### src/rtl/coin_pkg.sv
// Shared definitions for the coin front end: FSM states, channel indices and
// denomination values used by the machine and benches.
package coin_pkg;

  typedef enum logic [1:0] {
    IDLE = 2'd0,
    EMIT = 2'd1,
    GAP  = 2'd2
  } state_e;

  localparam int NUM_CH = 3;
  localparam int CH_N   = 0;
  localparam int CH_D   = 1;
  localparam int CH_Q   = 2;

  localparam int VAL_N  = 5;
  localparam int VAL_D  = 10;
  localparam int VAL_Q  = 25;

  localparam logic [1:0] PEND_MAX = 2'd3;

  // Width for a counter that must hold 0..maxVal, never narrower than 1 bit.
  function automatic int cntWidth(input int maxVal);
    return (maxVal < 1) ? 1 : $clog2(maxVal + 1);
  endfunction

endpackage

### src/rtl/coin_debounce.sv
// One coin channel: 2-flop synchroniser, debounce counter and a registered
// single-cycle pulse on each accepted 0->1 change of the stable level.
module coin_debounce
  import coin_pkg::*;
#(
  parameter int DEBOUNCE_CYCLES = 16
) (
  input  logic clk,
  input  logic rst,
  input  logic raw_i,
  output logic stable_o,
  output logic rise_o
);

  localparam int CW = cntWidth(DEBOUNCE_CYCLES);
  localparam logic [CW-1:0] CNT_LAST = CW'(DEBOUNCE_CYCLES - 1);

  logic          sync1_q, sync2_q;
  logic          stable_q, stable_d;
  logic          rise_q, rise_d;
  logic [CW-1:0] cnt_q, cnt_d;

  // The level flips on the cycle the counter would reach DEBOUNCE_CYCLES.
  always_comb begin
    stable_d = stable_q;
    rise_d   = 1'b0;
    cnt_d    = '0;
    if (sync2_q != stable_q) begin
      if (cnt_q == CNT_LAST) begin
        stable_d = sync2_q;
        rise_d   = sync2_q;
      end else begin
        cnt_d = cnt_q + 1'b1;
      end
    end
  end

  always_ff @(posedge clk) begin
    if (rst) begin
      sync1_q  <= 1'b0;
      sync2_q  <= 1'b0;
      stable_q <= 1'b0;
      rise_q   <= 1'b0;
      cnt_q    <= '0;
    end else begin
      sync1_q  <= raw_i;
      sync2_q  <= sync1_q;
      stable_q <= stable_d;
      rise_q   <= rise_d;
      cnt_q    <= cnt_d;
    end
  end

  assign stable_o = stable_q;
  assign rise_o   = rise_q;

endmodule

### src/rtl/coin_input_conditioner.sv
// Coin front end: debounced sensors feed saturating per-channel queues drained
// Q > D > N as spaced one-hot pulses. Optional jam detection under JAM_DETECT_EN.
module coin_input_conditioner
  import coin_pkg::*;
#(
  parameter int DEBOUNCE_CYCLES = 16,
  parameter int GAP_CYCLES      = 4,
  parameter int JAM_CYCLES      = 1000
) (
  input  logic clk,
  input  logic rst,
  input  logic coin_n_raw,
  input  logic coin_d_raw,
  input  logic coin_q_raw,
  output logic N,
  output logic D,
  output logic Q,
  output logic busy,
  output logic ovf,
  output logic jam
);

  localparam int GW = cntWidth(GAP_CYCLES);
  localparam logic [GW-1:0] GAP_LAST = GW'((GAP_CYCLES > 0) ? GAP_CYCLES - 1 : 0);

  logic [NUM_CH-1:0]      raw, stable, rise;
  logic [NUM_CH-1:0][1:0] pend_q, pend_d;
  logic [NUM_CH-1:0]      emit_q, emit_d;
  logic [GW-1:0]          gap_q, gap_d;
  state_e                 state_q, state_d;
  logic [1:0]             sel;
  logic                   anyPend, take, jamBlock;
  logic                   ovf_q, ovf_d;

  assign raw[CH_N] = coin_n_raw;
  assign raw[CH_D] = coin_d_raw;
  assign raw[CH_Q] = coin_q_raw;

  for (genvar ch = 0; ch < NUM_CH; ch++) begin : gCh
    coin_debounce #(.DEBOUNCE_CYCLES(DEBOUNCE_CYCLES)) uDeb (
      .clk      (clk),
      .rst      (rst),
      .raw_i    (raw[ch]),
      .stable_o (stable[ch]),
      .rise_o   (rise[ch])
    );
  end

  always_comb begin
    anyPend = (pend_q[CH_Q] != 2'd0) || (pend_q[CH_D] != 2'd0) || (pend_q[CH_N] != 2'd0);
    sel     = 2'(CH_N);
    if (pend_q[CH_Q] != 2'd0)      sel = 2'(CH_Q);
    else if (pend_q[CH_D] != 2'd0) sel = 2'(CH_D);
  end

  // Leaving EMIT or the last GAP cycle chains straight into the next EMIT so
  // queued coins are spaced exactly GAP_CYCLES+1 apart.
  always_comb begin
    state_d = state_q;
    gap_d   = '0;
    take    = 1'b0;
    unique case (state_q)
      IDLE: begin
        if (anyPend && !jamBlock) begin
          state_d = EMIT;
          take    = 1'b1;
        end
      end
      EMIT: begin
        if (GAP_CYCLES > 0) begin
          state_d = GAP;
        end else if (anyPend && !jamBlock) begin
          state_d = EMIT;
          take    = 1'b1;
        end else begin
          state_d = IDLE;
        end
      end
      GAP: begin
        if (gap_q != GAP_LAST) begin
          gap_d = gap_q + 1'b1;
        end else if (anyPend && !jamBlock) begin
          state_d = EMIT;
          take    = 1'b1;
        end else begin
          state_d = IDLE;
        end
      end
      default: state_d = IDLE;
    endcase
  end

  always_comb begin
    emit_d = '0;
    for (int ch = 0; ch < NUM_CH; ch++) begin
      emit_d[ch] = take && (sel == 2'(ch));
    end
  end

  // A simultaneous edge and issue on one channel cancel; saturated edges are dropped.
  always_comb begin
    ovf_d  = ovf_q;
    pend_d = pend_q;
    for (int ch = 0; ch < NUM_CH; ch++) begin
      if (jamBlock) begin
        pend_d[ch] = 2'd0;
      end else if (rise[ch] && !emit_d[ch]) begin
        if (pend_q[ch] == PEND_MAX) ovf_d = 1'b1;
        else                        pend_d[ch] = pend_q[ch] + 2'd1;
      end else if (!rise[ch] && emit_d[ch]) begin
        pend_d[ch] = pend_q[ch] - 2'd1;
      end
    end
  end

  always_ff @(posedge clk) begin
    if (rst) begin
      state_q <= IDLE;
      gap_q   <= '0;
      pend_q  <= '0;
      emit_q  <= '0;
      ovf_q   <= 1'b0;
    end else begin
      state_q <= state_d;
      gap_q   <= gap_d;
      pend_q  <= pend_d;
      emit_q  <= emit_d;
      ovf_q   <= ovf_d;
    end
  end

`ifdef JAM_DETECT_EN
  localparam int JW = cntWidth(JAM_CYCLES);
  localparam logic [JW-1:0] JAM_TERM = JW'(JAM_CYCLES);
  localparam logic [JW-1:0] JAM_LAST = JW'(JAM_CYCLES - 1);

  logic [NUM_CH-1:0][JW-1:0] jamCnt_q, jamCnt_d;
  logic                      jam_q, jamHit;

  always_comb begin
    jamHit   = 1'b0;
    jamCnt_d = '0;
    for (int ch = 0; ch < NUM_CH; ch++) begin
      if (stable[ch]) begin
        jamCnt_d[ch] = (jamCnt_q[ch] != JAM_TERM) ? jamCnt_q[ch] + 1'b1 : jamCnt_q[ch];
        if (jamCnt_q[ch] == JAM_LAST) jamHit = 1'b1;
      end
    end
  end

  always_ff @(posedge clk) begin
    if (rst) begin
      jamCnt_q <= '0;
      jam_q    <= 1'b0;
    end else begin
      jamCnt_q <= jamCnt_d;
      jam_q    <= jam_q | jamHit;
    end
  end

  assign jamBlock = jam_q | jamHit;
  assign jam      = jam_q;
`else
  logic unusedJamInputs;
  assign unusedJamInputs = ^{stable, JAM_CYCLES[0]};
  assign jamBlock        = 1'b0;
  assign jam             = 1'b0;
`endif

  assign N    = emit_q[CH_N];
  assign D    = emit_q[CH_D];
  assign Q    = emit_q[CH_Q];
  assign ovf  = ovf_q;
  assign busy = (state_q != IDLE) || anyPend;

endmodule

### config.mk
export PLATFORM = asap7
export DESIGN_NAME = coin_input_conditioner
export DESIGN_NICKNAME = d
export VERILOG_FILES = /design/src/rtl/coin_pkg.sv /design/src/rtl/coin_debounce.sv /design/src/rtl/coin_input_conditioner.sv
export SDC_FILE = /design/constraint.sdc
export NUM_CORES = 1
export LEC_CHECK = 0
export BUFFER_PORTS_ARGS = -buffer_cell BUFx4_ASAP7_75t_R
export CORE_MARGIN = 0.5
export CORE_UTILIZATION = 55
export CORNER = WC
export CTS_BUF_LIST = BUFx4_ASAP7_75t_R
export DETAILED_ROUTE_END_ITERATION = 10
export GPL_TIMING_DRIVEN = 0
export PLACE_DENSITY = 0.77
export SLEW_MARGIN = 15
export SYNTH_ARGS = -nofsm -noshare
export SYNTH_HDL_FRONTEND = slang
export SYNTH_SLANG_ARGS = --single-unit
### constraint.sdc
# times in ps, capacitances in fF
create_clock -name clk -period 365 [get_ports clk]
set_clock_uncertainty 5 [all_clocks]
set_input_delay 73 -clock clk [delete_from_list [all_inputs] [get_ports clk]]
set_output_delay 73 -clock clk [all_outputs]
set_load 5 [all_outputs]
==> results of run 1 <==
repair_timing:
| action | CTS | global route |
|---|---|---|
| gates resized for setup | 3 | 2 |
| gates cloned | 0 | 0 |
| pin swaps | 1 | 7 |
| setup endpoints to repair | 5 | 4 |
| setup buffers | 8 | 4 |
power by group:
part | leakage (nW) | internal, mW | switching (mW)
combinational | 282 | 0.00298 | 0.00313
clock | 11.3 | 0.0243 | 0.0334
sequential | 107 | 0.107 | 0.000755
total | 400 | 0.135 | 0.0373
metrics by stage:
step	area (um2)	power [mW]	hold slack (ps)	setup slack (ps)	TNS (ps)
floorplan	25.9	0.117	66.7	1.58	0
global placement	28.3	0.119	67.8	-42.5	-69.1
detailed placement	28.3	0.119	67.7	-43.4	-78.1
CTS	29.6	0.173	25.7	-91.1	-91.1
global route	29.7	0.177	23.8	-81.1	-98.6
finish	29.7	0.172	26.4	-71.2	-71.2
per-layer routing:
metal,up-vias,track usage [%],routed length (um)
M7,-,0,0
M6,0,0,0
M5,0,3.02,9
M4,7,2.59,23
M3,71,17.5,198
M2,842,17.3,148
M1,687,-,-
flip-flops by register name (all words and copies together), names as in the netlist:
| signal | flops |
|---|---|
| gCh.uDeb.cnt_q | 15 |
| emit_q | 3 |
| gap_q | 3 |
| state_q | 2 |
| gCh.uDeb.sync2_q | 3 |
| ovf | 1 |
| gCh.uDeb.rise_o | 3 |
| gCh.uDeb.sync1_q | 3 |
| pend_q | 6 |
| gCh.uDeb.stable_o | 3 |
cells by family (layout without fill, tap and decap cells):
| group | Yosys count | after routing |
|---|---|---|
| flops | 42 | 42 |
| other cells | 1 | 1 |
| simple gates | 80 | 80 |
| xor+xnor | 7 | 7 |
| buf+inv | 29 | 56 |
| compound gates | 32 | 32 |
path summary, 6_finish.rpt:
path	from	endpoint	slack (ps)	cells after the start
max	pend_q[2]	busy	-71	5
min	coin_n_raw	gCh[0].uDeb.sync1_q	26	2
max reg2reg	pend_q[2]	pend_q[4]	3	6
min reg2reg	gCh[1].uDeb.sync1_q	gCh[1].uDeb.sync2_q	67	1
layout by cell type, fill, tap and decap left out, types with 2 or more instances in the layout:
cell type	instances
AND3x1	24
INVx1	19
BUFx3	2
OA21x2	4
XOR2x2	7
OA211x2	2
INVx2	3
OR2x2	5
BUFx2	17
OR3x1	11
DFFHQNx1	42
AND2x2	13
AND5x1	3
NAND2x1	9
AO32x1	2
OAI21x1	7
BUFx4	14
NOR2x1	10
AOI21x1	6
AO21x1	8
area by class of cell:
class                           count  area (um2)  area share, %
Tie cell                            1      0.0437          0.147
Multi-Input combinational cell    119        12.0           40.3
Clock buffer                        6       0.612           2.06
Inverter                           20       0.889           2.99
Buffer                              7       0.510           1.72
Tap cell                           50        1.46           4.90
Sequential cell                    42        12.2           41.2
Timing Repair Buffer               21        1.87           6.27
Clock inverter                      2       0.117          0.392
synthesized netlist by cell type, drive strengths merged, types with 2 or more instances:
master,count
DFFHQN,42
OA21,4
AO32,2
AND3,26
OAI21,7
AO21,8
XOR2,7
BUF,9
AND5,3
AOI21,6
NAND2,9
AND2,13
NOR2,11
INV,20
OA211,2
OR3,11
OR2,5
==> metrics.csv, run 1 <==
metric;value;unit
netlist.area_leader.share;47.3;%
initial_utilization;56.4;%
yosysWarnings;1;
hold_viol;0;
netlist_area;25.9;um2
arrival;358;ps
ioPinCount;11;
cpMaxStageDelayCell;DFFHQNx1;
grt_pass1_vias;1534;
gp_congestion;0.488;
die_w;7.86;um
die_h;7.86;um
slew_violations;0;
synth_seq_cells;42;
path_class;reg2out;
cp_top_family;simple AND/OR/NAND/NOR gates;
dr.pass1.iters;2;
cts_buffer_depth;2;
fmax;2.29;GHz
clk_latency;80;ps
peakVddDrop;0.00181;V
drt-vias-per-instance;6.00;
syn_inst;191;
place_inst;250;
synth.area.top_cells;DFFHQNx1, AND3x1, AND2x2;
worstPathRequired;287;ps
drt_iter0_markers;39;
startpoint_type;flip-flop;
status;complete, but fails checks;
cts_tree;done;
row_count;25;
wire_per_inst;1.41;um
route.vias.total;1607;
synth-simple-area-share;28.2;%
critPathMaxFanout;2;
setup_viol;1;
rsz0062_at_grt;true;
portBuffers;9;
crit_chain;AND4x2, AND3x4, AND3x1, INVx2, BUFx6f;
synth_cell_types;26;
async_flop_share;0;%
hold_class;in2reg;
fin_cells;268;
critical_path_buf_inv_count;2;
fin_util;64.8;%
grt_max_degree;13;
synthXorXnorAreaFrac;4.34;%
grt_pass1_wl;626;um
ys_seq_area_share;47.3;%
worst_slack;-71.2;ps
areaGrowthSynthToFinish;14.9;%
grt_overflow;0;
worst_slew_pin_slew;96.6;ps
fin_crit_sh;120;%
violations;negative setup slack;
ant_nets;0;
synth_comb_area_leader;simple AND/OR/NAND/NOR gates;
slew-limit-headroom;69.8;%
worst_path_largest_cell_delay;91;ps
grtUsageTotal;8.35;%
synth.largest_area_cell;DFFHQNx1;
yosys.area_share.adder;0;%
fin_crit;436;ps
fillers;226;
drc;0;
fin_nets;222;
antenna_cells;0;
leakage;400;nW
hold_buffers;0;
syn-mean-instance-area;0.135;um2
clk_pin_slew;36;ps
coreArea;45.9;um2
drive_gt1_share;33.5;%
htreeDepth;2;
die_area;61.8;um2
cp-end-kind;output port;
drv_cap;0;
numCtsBuffers;5;
drt-total-wl;378;um
synthFlopType;DFFHQNx1;
synth_fp_nets;196;
clock_sinks;42;
synth_compound_area_share;13.7;%
p_per_area;5800;nW/um2
cts_root_buffer;BUFx4;
dp_hpwl;253;um
Note: power is estimated with default switching activity, not from simulation.
==> run 2, diff against run 1 <==
Settings changed: GPL_TIMING_DRIVEN 0 to 1.
==> metrics.csv, run 2 (same netlist as run 1, synthesis figures left out) <==
metric;value;unit;change
status;complete, but fails checks;;
violations;negative setup slack;;
final_common_cell;DFFHQNx1;;
p_per_area;5740;nW/um2;-0.96%
drive_gt1_share;33.9;%;+0.46 points
leakage;408;nW;+2.0%
ioPinCount;11;;unchanged
worst_slack;-61.3;ps;+9.85 ps
crit_chain;AND4x2, AND3x4, AND3x1, INVx2, BUFx6f;;
route.m3.wl;197;um;-0.51%
slew_violations;0;;unchanged
holdWs;19.1;ps;-7.32 ps
drt-vias-per-instance;6.01;;+0.25%
grt_pass1_wl;596;um;-4.8%
cts_buffer_depth;2;;unchanged
die_h;7.86;um;unchanged
mostFrequentLayoutCells;DFFHQNx1, AND3x1, INVx1, BUFx2, BUFx4;;
drt-m2-wl;142;um;-4.1%
design_area;30.0;um2;+0.74%
worstPathRequired;287;ps;about the same
clk_pin_slew;34;ps;-2 ps
peakVddDrop;0.00150;V;-17%
wire_per_inst;1.38;um;-2.4%
dr.pass1.iters;3;;+1
worst_slew_pin_slew;96.0;ps;-0.638 ps
critPathMaxFanout;2;;unchanged
grt_pass1_vias;1501;;-2.2%
pre_cts_ws;7.07;ps;+50.5 ps
arrival;348;ps;-10 ps
dp_hpwl;262;um;+3.6%
drt_iter0_markers;27;;-31%
coreArea;45.9;um2;unchanged
startpoint;pend_q[4];;
setup_viol;1;;unchanged
grt_overflow;0;;unchanged
path_class;reg2out;;
initial_utilization;56.4;%;unchanged
worst_hold_path.num_cells;2;;unchanged
largest-register;gCh.uDeb.cnt_q;;
fin_cells;268;;unchanged
die_area;61.8;um2;unchanged
clock_sinks;42;;unchanged
portBuffers;9;;unchanged
htreeDepth;2;;unchanged
r2r_start;state_q[0];;
hp-start;rst;;
fmax;2.35;GHz;+2.3%
worst_path_largest_cell_delay;85;ps;-6 ps
areaGrowthSynthToFinish;15.8;%;
slew-limit-headroom;70.0;%;+0.20 points
fin_crit_sh;117;%;-2.7 points
cts_tree;done;;
place_inst;252;;+0.80%
numCtsBuffers;5;;unchanged
drt-total-wl;369;um;-2.4%
hold_class;in2reg;;
fin_crit;426;ps;-9.85 ps
antenna_cells;0;;unchanged
drc;0;;unchanged
ant_nets;0;;unchanged
fin_util;65.2;%;+0.48 points
drv_cap;0;;unchanged
place_area;28.4;um2;+0.41%
cp-end-kind;output port;;
die_w;7.86;um;unchanged
totalPowerFinal;0.172;mW;-0.23%
grt_max_degree;26;;+13
cts_root_buffer;BUFx4;;
row_count;25;;unchanged
fin_nets;223;;+0.45%
rsz0062_at_grt;true;;
setup-tns-final;-61.3;ps;+9.85 ps
worst_r2r_endpoint;ovf;;
largest_reg_flops;15;;unchanged
route.vias.total;1611;;+0.25%
min_to;pend_q[1];;
grtUsageTotal;7.82;%;-0.53 points
r2r_slack;0.4;ps;-2 ps
hold_viol;0;;unchanged
wl_m4;21;um;-8.7%
reg.largest.list;gCh.uDeb.cnt_q: 15 flops, pend_q: 6 flops;;
clk_latency;79;ps;about the same
startpoint_type;flip-flop;;
reg2reg_depth;6;;unchanged
cpMaxStageDelayCell;DFFHQNx1;;
gp_congestion;0.508;;+4.1%
[run 2: critical path, delay by kind of cell (launching register included)]
family,cells,cell delay (ps)
AND/OR/NAND/NOR,3,142
flip-flops,1,85
buffers and inverters,2,42
[run 2: power by group]
group | switching [mW] | internal (mW) | leakage (nW)
clock network | 0.0305 | 0.0270 | 11.6
registers | 0.000741 | 0.108 | 107
logic | 0.00293 | 0.00290 | 290
total | 0.0342 | 0.137 | 408
[run 2: what timing repair did]
item | in CTS | in global routing
hold buffers | 0 | 0
setup buffers | 2 | 7
pin swaps | 2 | 4
gates resized for setup | 2 | 4
setup endpoints to repair | 1 | 3
[run 2: per-layer routing]
| metal | GRT usage, % | up-vias | share of wire [%] |
|---|---|---|---|
| M2 | 16.9 | 854 | 38 |
| M7 | 0 | - | 0 |
| M3 | 16.3 | 59 | 53 |
| M4 | 2.38 | 10 | 5.7 |
| M1 | - | 688 | - |
| M6 | 0 | 0 | 0 |
| M5 | 2.28 | 0 | 1.9 |
[run 2: worst max path at each step]
| stage | endpoint | cells past startpoint |
|---|---|---|
| after floorplan | pend_q[4] | 5 |
| after global placement | busy | 5 |
| after detailed placement | ovf | 5 |
| after CTS | busy | 5 |
| after global routing | busy | 5 |
| final | busy | 5 |
[run 2: area by class of cell]
class | count | area [um2]
Fill cell | 226 | 16.0
Sequential cell | 42 | 12.2
Multi-Input combinational cell | 119 | 12.1
Timing Repair Buffer | 29 | 2.49
Tap cell | 50 | 1.46
Inverter | 20 | 0.889
Clock buffer | 7 | 0.714
Tie cell | 1 | 0.0437
